===== src/rtl/dac_scan_pkg.sv =====
// dac_scan_pkg: shared constants for the DAC scan controller.
//   - default parameter values for dac_scan_ctrl
//   - FSM state encoding (3-bit constants)
//   - timer width helper sized from the longest timed interval
package dac_scan_pkg;

   localparam int NUM_LEVELS_DEF = 9;
   localparam int SETTLE_CYC_DEF = 256;
   localparam int DWELL_CYC_DEF  = 1024;
   localparam int INC_HI_DEF     = 2;
   localparam int CNT_W_DEF      = 16;
   localparam int LEVEL_W        = 4;

   typedef logic [2:0] state_t;

   localparam logic [2:0] S_IDLE    = 3'd0;
   localparam logic [2:0] S_DRST    = 3'd1;
   localparam logic [2:0] S_STEP_HI = 3'd2;
   localparam logic [2:0] S_STEP_LO = 3'd3;
   localparam logic [2:0] S_SETTLE  = 3'd4;
   localparam logic [2:0] S_COUNT   = 3'd5;
   localparam logic [2:0] S_REPORT  = 3'd6;
   localparam logic [2:0] S_FIN     = 3'd7;

   // Timer holds (interval - 1), so $clog2 of the longest interval suffices.
   // Floor of 2 keeps the width >= 1 and covers the 2-cycle DAC reset.
   function automatic int timer_w(input int a, input int b, input int c);
      int m;
      m = (a > b) ? a : b;
      m = (m > c) ? m : c;
      if (m < 2) m = 2;
      return $clog2(m);
   endfunction

endpackage


===== src/rtl/dac_scan_timer.sv =====
// dac_scan_timer: loadable down-counter with zero flag.
//   clk, rst     : clock, async active-high reset (count -> 0)
//   load_i       : load load_val_i this cycle (wins over decrement)
//   load_val_i   : interval length minus one
//   zero_o       : count has reached zero (holds at zero)
module dac_scan_timer #(
   parameter int W = 8
) (
   input  logic         clk,
   input  logic         rst,
   input  logic         load_i,
   input  logic [W-1:0] load_val_i,
   output logic         zero_o
);

   logic [W-1:0] cnt_q, cnt_d;

   always_comb begin
      cnt_d = cnt_q;
      if (load_i)
         cnt_d = load_val_i;
      else if (cnt_q != '0)
         cnt_d = cnt_q - W'(1);
   end

   always_ff @(posedge clk or posedge rst) begin
      if (rst) cnt_q <= '0;
      else     cnt_q <= cnt_d;
   end

   assign zero_o = (cnt_q == '0);

endmodule


===== src/rtl/dac_scan_ctrl.sv =====
// dac_scan_ctrl: steps a DAC through levels 1..NUM_LEVELS, and at each level
// waits for settling, counts hit strobes for a fixed dwell and hands the
// (level, count) result to a valid/ready consumer.
//   clk, rst          : clock, async active-high reset
//   start, abort      : one-cycle scan request / cancel
//   hit               : synchronous hit strobe, counted once per high cycle
//   rst_dac, inc_dac  : DAC step-counter reset and step strobe
//   sel_dac           : DAC readback enable (active low, low while busy)
//   busy, done        : scan in progress / one-cycle completion pulse
//   res_valid/ready   : result handshake; res_level, res_count payload
module dac_scan_ctrl
   import dac_scan_pkg::*;
#(
   parameter int NUM_LEVELS = NUM_LEVELS_DEF,
   parameter int SETTLE_CYC = SETTLE_CYC_DEF,
   parameter int DWELL_CYC  = DWELL_CYC_DEF,
   parameter int INC_HI     = INC_HI_DEF,
   parameter int CNT_W      = CNT_W_DEF
) (
   input  logic               clk,
   input  logic               rst,
   input  logic               start,
   input  logic               abort,
   input  logic               hit,
   output logic               rst_dac,
   output logic               inc_dac,
   output logic               sel_dac,
   output logic               busy,
   output logic               done,
   output logic               res_valid,
   input  logic               res_ready,
   output logic [LEVEL_W-1:0] res_level,
   output logic [CNT_W-1:0]   res_count
);

   localparam int TW = timer_w(SETTLE_CYC, DWELL_CYC, INC_HI);

   localparam logic [TW-1:0] LD_DRST   = TW'(1);
   localparam logic [TW-1:0] LD_STEP   = TW'(INC_HI - 1);
   localparam logic [TW-1:0] LD_SETTLE = TW'(SETTLE_CYC - 1);
   localparam logic [TW-1:0] LD_DWELL  = TW'(DWELL_CYC - 1);
   localparam logic [LEVEL_W-1:0] LAST_LVL = LEVEL_W'(NUM_LEVELS);

   state_t               state_q, state_d;
   logic [LEVEL_W-1:0]   level_q, level_d;
   logic [CNT_W-1:0]     hit_cnt_q, hit_cnt_d;
   logic [CNT_W-1:0]     res_count_q, res_count_d;
   logic                 rst_dac_q, inc_dac_q, sel_dac_q, busy_q, done_q, res_valid_q;

   logic                 tmr_load, tmr_zero;
   logic [TW-1:0]        tmr_val;

   // ---------------- next state ----------------
   always_comb begin
      state_d = state_q;
      case (state_q)
         S_IDLE:    if (start && !abort) state_d = S_DRST;
         S_DRST:    if (tmr_zero) state_d = S_STEP_HI;
         S_STEP_HI: if (tmr_zero) state_d = S_STEP_LO;
         S_STEP_LO: if (tmr_zero) state_d = S_SETTLE;
         S_SETTLE:  if (tmr_zero) state_d = S_COUNT;
         S_COUNT:   if (tmr_zero) state_d = S_REPORT;
         S_REPORT:  if (res_ready) state_d = (level_q == LAST_LVL) ? S_FIN : S_STEP_HI;
         S_FIN:     state_d = S_IDLE;
         default:   state_d = S_IDLE;
      endcase
      // abort beats every other transition, including a same-cycle transfer
      if (abort && state_q != S_IDLE) state_d = S_IDLE;
   end

   // ---------------- interval timer ----------------
   // Loaded with (length - 1) on entry to each timed state; the state exits
   // on the cycle the timer reads zero, giving exactly 'length' cycles.
   always_comb begin
      tmr_val = '0;
      case (state_d)
         S_DRST:    tmr_val = LD_DRST;
         S_STEP_HI: tmr_val = LD_STEP;
         S_STEP_LO: tmr_val = LD_STEP;
         S_SETTLE:  tmr_val = LD_SETTLE;
         S_COUNT:   tmr_val = LD_DWELL;
         default:   tmr_val = '0;
      endcase
   end

   assign tmr_load = (state_d != state_q);

   dac_scan_timer #(.W(TW)) u_timer (
      .clk        (clk),
      .rst        (rst),
      .load_i     (tmr_load),
      .load_val_i (tmr_val),
      .zero_o     (tmr_zero)
   );

   // ---------------- level, hit counter, result ----------------
   always_comb begin
      level_d = level_q;
      if (state_d == S_DRST)
         level_d = '0;
      else if (state_q == S_STEP_HI && state_d == S_STEP_LO)
         level_d = level_q + LEVEL_W'(1);
   end

   always_comb begin
      hit_cnt_d = hit_cnt_q;
      if (state_d == S_COUNT && state_q != S_COUNT)
         hit_cnt_d = '0;
      else if (state_q == S_COUNT && hit && !(&hit_cnt_q))
         hit_cnt_d = hit_cnt_q + CNT_W'(1);
   end

   // Result is captured including the last dwell cycle's hit.
   always_comb begin
      res_count_d = res_count_q;
      if (state_q == S_COUNT && state_d == S_REPORT)
         res_count_d = hit_cnt_d;
   end

   // ---------------- registers ----------------
   // Outputs are decoded from state_d so they line up with state_q.
   always_ff @(posedge clk or posedge rst) begin
      if (rst) begin
         state_q     <= S_IDLE;
         level_q     <= '0;
         hit_cnt_q   <= '0;
         res_count_q <= '0;
         rst_dac_q   <= 1'b1;
         inc_dac_q   <= 1'b0;
         sel_dac_q   <= 1'b1;
         busy_q      <= 1'b0;
         done_q      <= 1'b0;
         res_valid_q <= 1'b0;
      end else begin
         state_q     <= state_d;
         level_q     <= level_d;
         hit_cnt_q   <= hit_cnt_d;
         res_count_q <= res_count_d;
         rst_dac_q   <= (state_d == S_DRST);
         inc_dac_q   <= (state_d == S_STEP_HI);
         sel_dac_q   <= (state_d == S_IDLE);
         busy_q      <= (state_d != S_IDLE);
         done_q      <= (state_d == S_FIN);
         res_valid_q <= (state_d == S_REPORT);
      end
   end

   assign rst_dac   = rst_dac_q;
   assign inc_dac   = inc_dac_q;
   assign sel_dac   = sel_dac_q;
   assign busy      = busy_q;
   assign done      = done_q;
   assign res_valid = res_valid_q;
   assign res_level = level_q;
   assign res_count = res_count_q;

endmodule


===== config.mk =====
export PLATFORM = asap7
export DESIGN_NAME = dac_scan_ctrl
export DESIGN_NICKNAME = d
export VERILOG_FILES = /design/src/rtl/dac_scan_pkg.sv /design/src/rtl/dac_scan_timer.sv /design/src/rtl/dac_scan_ctrl.sv
export SDC_FILE = /design/constraint.sdc
export NUM_CORES = 1
export LEC_CHECK = 0
export BUFFER_PORTS_ARGS = -buffer_cell BUFx2_ASAP7_75t_R
export CORE_UTILIZATION = 42
export CORNER = TC
export CTS_CLUSTER_DIAMETER = 50
export CTS_CLUSTER_SIZE = 16
export DETAILED_ROUTE_END_ITERATION = 12
export GPL_ROUTABILITY_DRIVEN = 0
export PLACE_DENSITY = 0.73
export SETUP_SLACK_MARGIN = 40.0
export SLEW_MARGIN = 0
export SYNTH_ARGS = -nofsm -noshare
export SYNTH_HDL_FRONTEND = slang
export SYNTH_SLANG_ARGS = --single-unit

===== constraint.sdc =====
# times in ps, capacitances in fF
create_clock -name clk -period 356 [get_ports clk]
set_input_delay 35.6 -clock clk [delete_from_list [all_inputs] [get_ports clk]]
set_output_delay 35.6 -clock clk [all_outputs]
set_load 0.5 [all_outputs]

==> Flow_metrics.wiki <==
{| class="wikitable"
! Metric !! Value
|-
| Count of inserted antenna diode cells || 0
|-
| Global route total overflow || 0
|-
| CTS sink count || 55
|-
| Std-Cell Rows || 36
|-
| Synth area leaders || DFFASRHQNx1_ASAP7_75t_R, OA21x2_ASAP7_75t_R, NAND2x1_ASAP7_75t_R, INVx1_ASAP7_75t_R, AND3x1_ASAP7_75t_R
|-
| Layout Area Growth over Synthesis || 27.74%
|-
| Clock slew seen by the registers of the worst setup and hold paths || 54 ps
|-
| Crit Path Class || reg2reg
|-
| Slowest stage cell on the critical path || DFFASRHQNx1_ASAP7_75t_R
|-
| Cell taking the most area after synthesis || DFFASRHQNx1_ASAP7_75t_R
|-
| Initial Util || a little over two fifths
|-
| Nature of the critical path endpoint || register
|-
| Post-synthesis sequential area ratio || 49.40%
|-
| Async set-or-reset flop fraction in the synthesized netlist || 100.0%
|-
| Post-synth top flop || DFFASRHQNx1_ASAP7_75t_R
|-
| XOR/XNOR share of the synthesized area || around 5.7%
|-
| CTS tree || built
|-
| Count of port buffers added during placement || 31
|-
| H-tree levels || 2
|-
| Count of unresolved DRC violations after routing || 0
|-
| Area of the core || around 100 um2
|-
| Clk Tree Root Cell || BUFx2_ASAP7_75t_R
|-
| Power Dens Cells || a little under 10000 nW/um2
|-
| Maximum capacitance violations || 0
|-
| Switching share of power || around 36%
|-
| Critical path launch point type || register
|-
| Cells after synthesis || 279
|-
| Post-layout instance area || 53.92 um2
|-
| Simple-gate area share of the yosys netlist || 22.00%
|-
| Proportion of layout cells with a drive suffix above 1 || about 44%
|-
| Number of cells after detailed placement || 453
|-
| Run status || complete, no violations
|-
| Clock tree buffer depth || 2
|-
| Final setup fails || 0
|-
| Req. time, crit path || ~400 ps
|-
| VDD IR-drop max || between 3 and 4 mV
|-
| Area post-placement || 50.32 um2
|-
| Wire length of the first global-routing pass || roughly 1300 um
|-
| Final-report hold violation count || 0
|-
| Cell-internal power || around 0.34 mW
|-
| Pin count of the biggest net entering global routing || 36
|-
| Proportion of netlist area held by the largest area contributor || roughly half
|-
| Pre-CTS setup slack || ~7.7 ps
|-
| Type of the most critical hold path || in2async
|-
| Detailed router's first-iteration violation count || 89
|-
| Boundary pin count || 32
|-
| Arithmetic-cell share of the synthesized area counting full adders, half adders and majority gates || 0%
|-
| Slew @ Worst Pin || approximately 100 ps
|-
| Endpoint arrival time on the critical path || around 400 ps
|-
| Dominant combinational cell family by area after synthesis || simple AND/OR/NAND/NOR gates
|-
| Filler instances || 503
|-
| Compound-Gate Fraction of Synth Area || between 10% and 20%
|-
| Unrepaired setup endpoints after global routing || true
|-
| Number of iterations in the first detailed-routing pass || 3
|-
| Maximum fanout along the worst path || 7
|-
| Final number of max-transition violations || 0
|-
| Cell Chain, Critical Path || AND4x2 > NAND3x2 > OR4x2 > AO21x2 > OR4x2 > BUFx6f > NAND2x1 > OA21x2
|-
| Post-route fraction of the period consumed by the critical path || between 90% and 100%
|-
| Portion of total power attributed to the clock network || roughly 15%
|-
| Fmax || approximately 2900 MHz
|-
| Yosys warning total || 1
|-
| Post-synthesis area per instance || ~0.15 um2
|-
| Number of global-route vias before repair || ~2800
|-
| Total power of the final layout || around 0.53 mW
|-
| Per-cell via count in the routed design || 6.284
|-
| Final layout net count || between 400 and 500
|-
| ANT nets after route || 0
|-
| Number of buffers created by CTS || 5
|-
| Leading cell type by number of instances after synthesis || DFFASRHQNx1_ASAP7_75t_R
|-
| Library cells used by synthesis || 35
|-
| Combined area of all synthesized cells || ~42 um2
|-
| Commonest cells post-synth || DFFASRHQNx1_ASAP7_75t_R, INVx1_ASAP7_75t_R, NAND2x1_ASAP7_75t_R, OA21x2_ASAP7_75t_R, AND3x1_ASAP7_75t_R
|-
| Drt wl/cell || around 1.6 um
|-
| Headroom to the max-slew limit || 67.92%
|-
| Worst clock skew on the final layout || between 7 and 8 ps
|-
| Detail Placement HPWL || about 550 um
|-
| Height of the die || between 10 and 15 um
|-
| Largest stage delay, worst path || 72 ps
|-
| Aggregate global-route resource usage || under 10%
|-
| Total number of vias || 3029
|-
| Source-to-sink clock delay at the later pin of the worst-skew pair || around 60 ps
|-
| Worst hold margin || 1.810 ps
|-
| Die area || about 140 um2
|-
| Number of synthesized register bits || 55
|-
| Net load switching power || a little under 0.2 mW
|-
| Die width || between 10 and 15 um
|-
| Setup TNS || 0 ps
|-
| Flop pwr share || between 30% and 40%
|-
| Routed WL || slightly below 800 um
|-
| Post-route worst setup slack || a little under 8 ps
|-
| Cell repeated most along the worst path || OR4x2_ASAP7_75t_R
|-
| Total leakage power || between 40 and 50 nW
|-
| Share of the core filled with cells in the final layout || roughly 56%
|-
| Combinational Power Share || 48.0%
|-
| Non-Filler Instances || around 480
|-
| Final Critical Period || roughly 350 ps
|}
==> worst paths after layout <==
check,startpoint,to,slack (ps),depth (start not counted)
worst min register to register,hit_cnt_q[15],hit_cnt_q[15],59,1
worst min-delay path,rst,u_timer.cnt_q[0],2,3
worst max-delay path,u_timer.cnt_q[0],res_count[3],8,8
min in group clk,abort,res_level[0],8,3
worst max register to register,u_timer.cnt_q[0],res_count[3],8,8
max in group asynchronous,rst,hit_cnt_q[3],250,4
==> cell usage in the layout, fill, tap and decap left out, drive strengths merged <==
| master | instances |
|---|---|
| NAND3 | 2 |
| OR3 | 9 |
| XNOR2 | 8 |
| XOR2 | 7 |
| AND4 | 2 |
| OA33 | 1 |
| BUF | 86 |
| DFFASRHQN | 55 |
| OA31 | 1 |
| AO21 | 8 |
| OR5 | 2 |
| AND5 | 3 |
| AOI21 | 4 |
| AO31 | 1 |
| OR4 | 11 |
| OAI21 | 9 |
| INV | 42 |
| NOR2 | 10 |
| OR2 | 6 |
| AND2 | 14 |
| NAND2 | 23 |
| AO32 | 1 |
| OA21 | 23 |
| AO221 | 1 |
| TIEHI | 55 |
| OA211 | 10 |
| AND3 | 16 |
==> state kept, by name, summed over array words and instances, names as in the netlist <==
name and cells:
busy 1, done 1, hit_cnt_q 16, inc_dac 1, res_count 16, res_level 4, res_valid 1, rst_dac 1
sel_dac 1, state_q 3, u_timer.cnt_q 10
==> power by group through the flow <==
| stage | Clock, mW | Combinational (mW) | Sequential, mW |
|---|---|---|---|
| floorplan | 0 | 0.183 | 0.204 |
| global placement | 0 | 0.235 | 0.201 |
| detailed placement | 0 | 0.237 | 0.201 |
| CTS | 0.0824 | 0.244 | 0.195 |
| global route | 0.0877 | 0.267 | 0.197 |
| finish | 0.0823 | 0.257 | 0.196 |
==> layer usage <==
metal | vias to the layer above | GRT usage (%) | wire length (um)
M1 | 1133 | - | -
M5 | 0 | 1.319 | 15
M7 | - | 0 | 0
M3 | 176 | 12.99 | 394
M6 | 0 | 0 | 0
M2 | 1700 | 14.85 | 300
M4 | 20 | 1.656 | 64
==> what timing repair did <==
action | 4_1_cts | 5_1_grt
setup buffers | 6 | 12
hold buffers | 1 | 0
resized for setup | 4 | 20
pin swaps | 4 | 15
endpoints found under the setup margin | 38 | 45
hold endpoints to repair | 20 | 0
gates cloned | 0 | 2
==> final cells by class <==
type                       instances  area (um2)  share of cell area (%)
clock buffer                       6      0.4374                  0.8112
multi-input combinational        172       19.07                   35.37
tie                               55       2.406                   4.462
inverter                          40       1.808                   3.353
clock inverter                     2      0.2041                  0.3786
sequential                        55       20.85                   38.67
timing repair buffer              80       7.042                   13.06
tap                               72       2.100                   3.894
==> critical path: cells and delay by family, from the launching register on <==
kind / cells / cell delay, ps
buffers and inverters: 1 / 30
AO/OA/AOI/OAI: 2 / 52
flip-flops: 1 / 72
AND/OR/NAND/NOR: 5 / 175
==> cell families (layout without fill, tap and decap cells) <==
| kind of cell | count (synthesis) | in the layout |
|---|---|---|
| AND/OR/NAND/NOR | 98 | 98 |
| AO/OA/AOI/OAI | 59 | 59 |
| flip-flops | 55 | 55 |
| buffers and inverters | 51 | 128 |
| XOR/XNOR | 15 | 15 |
| other | 1 | 55 |
Note: power is estimated with default switching activity, not from simulation.
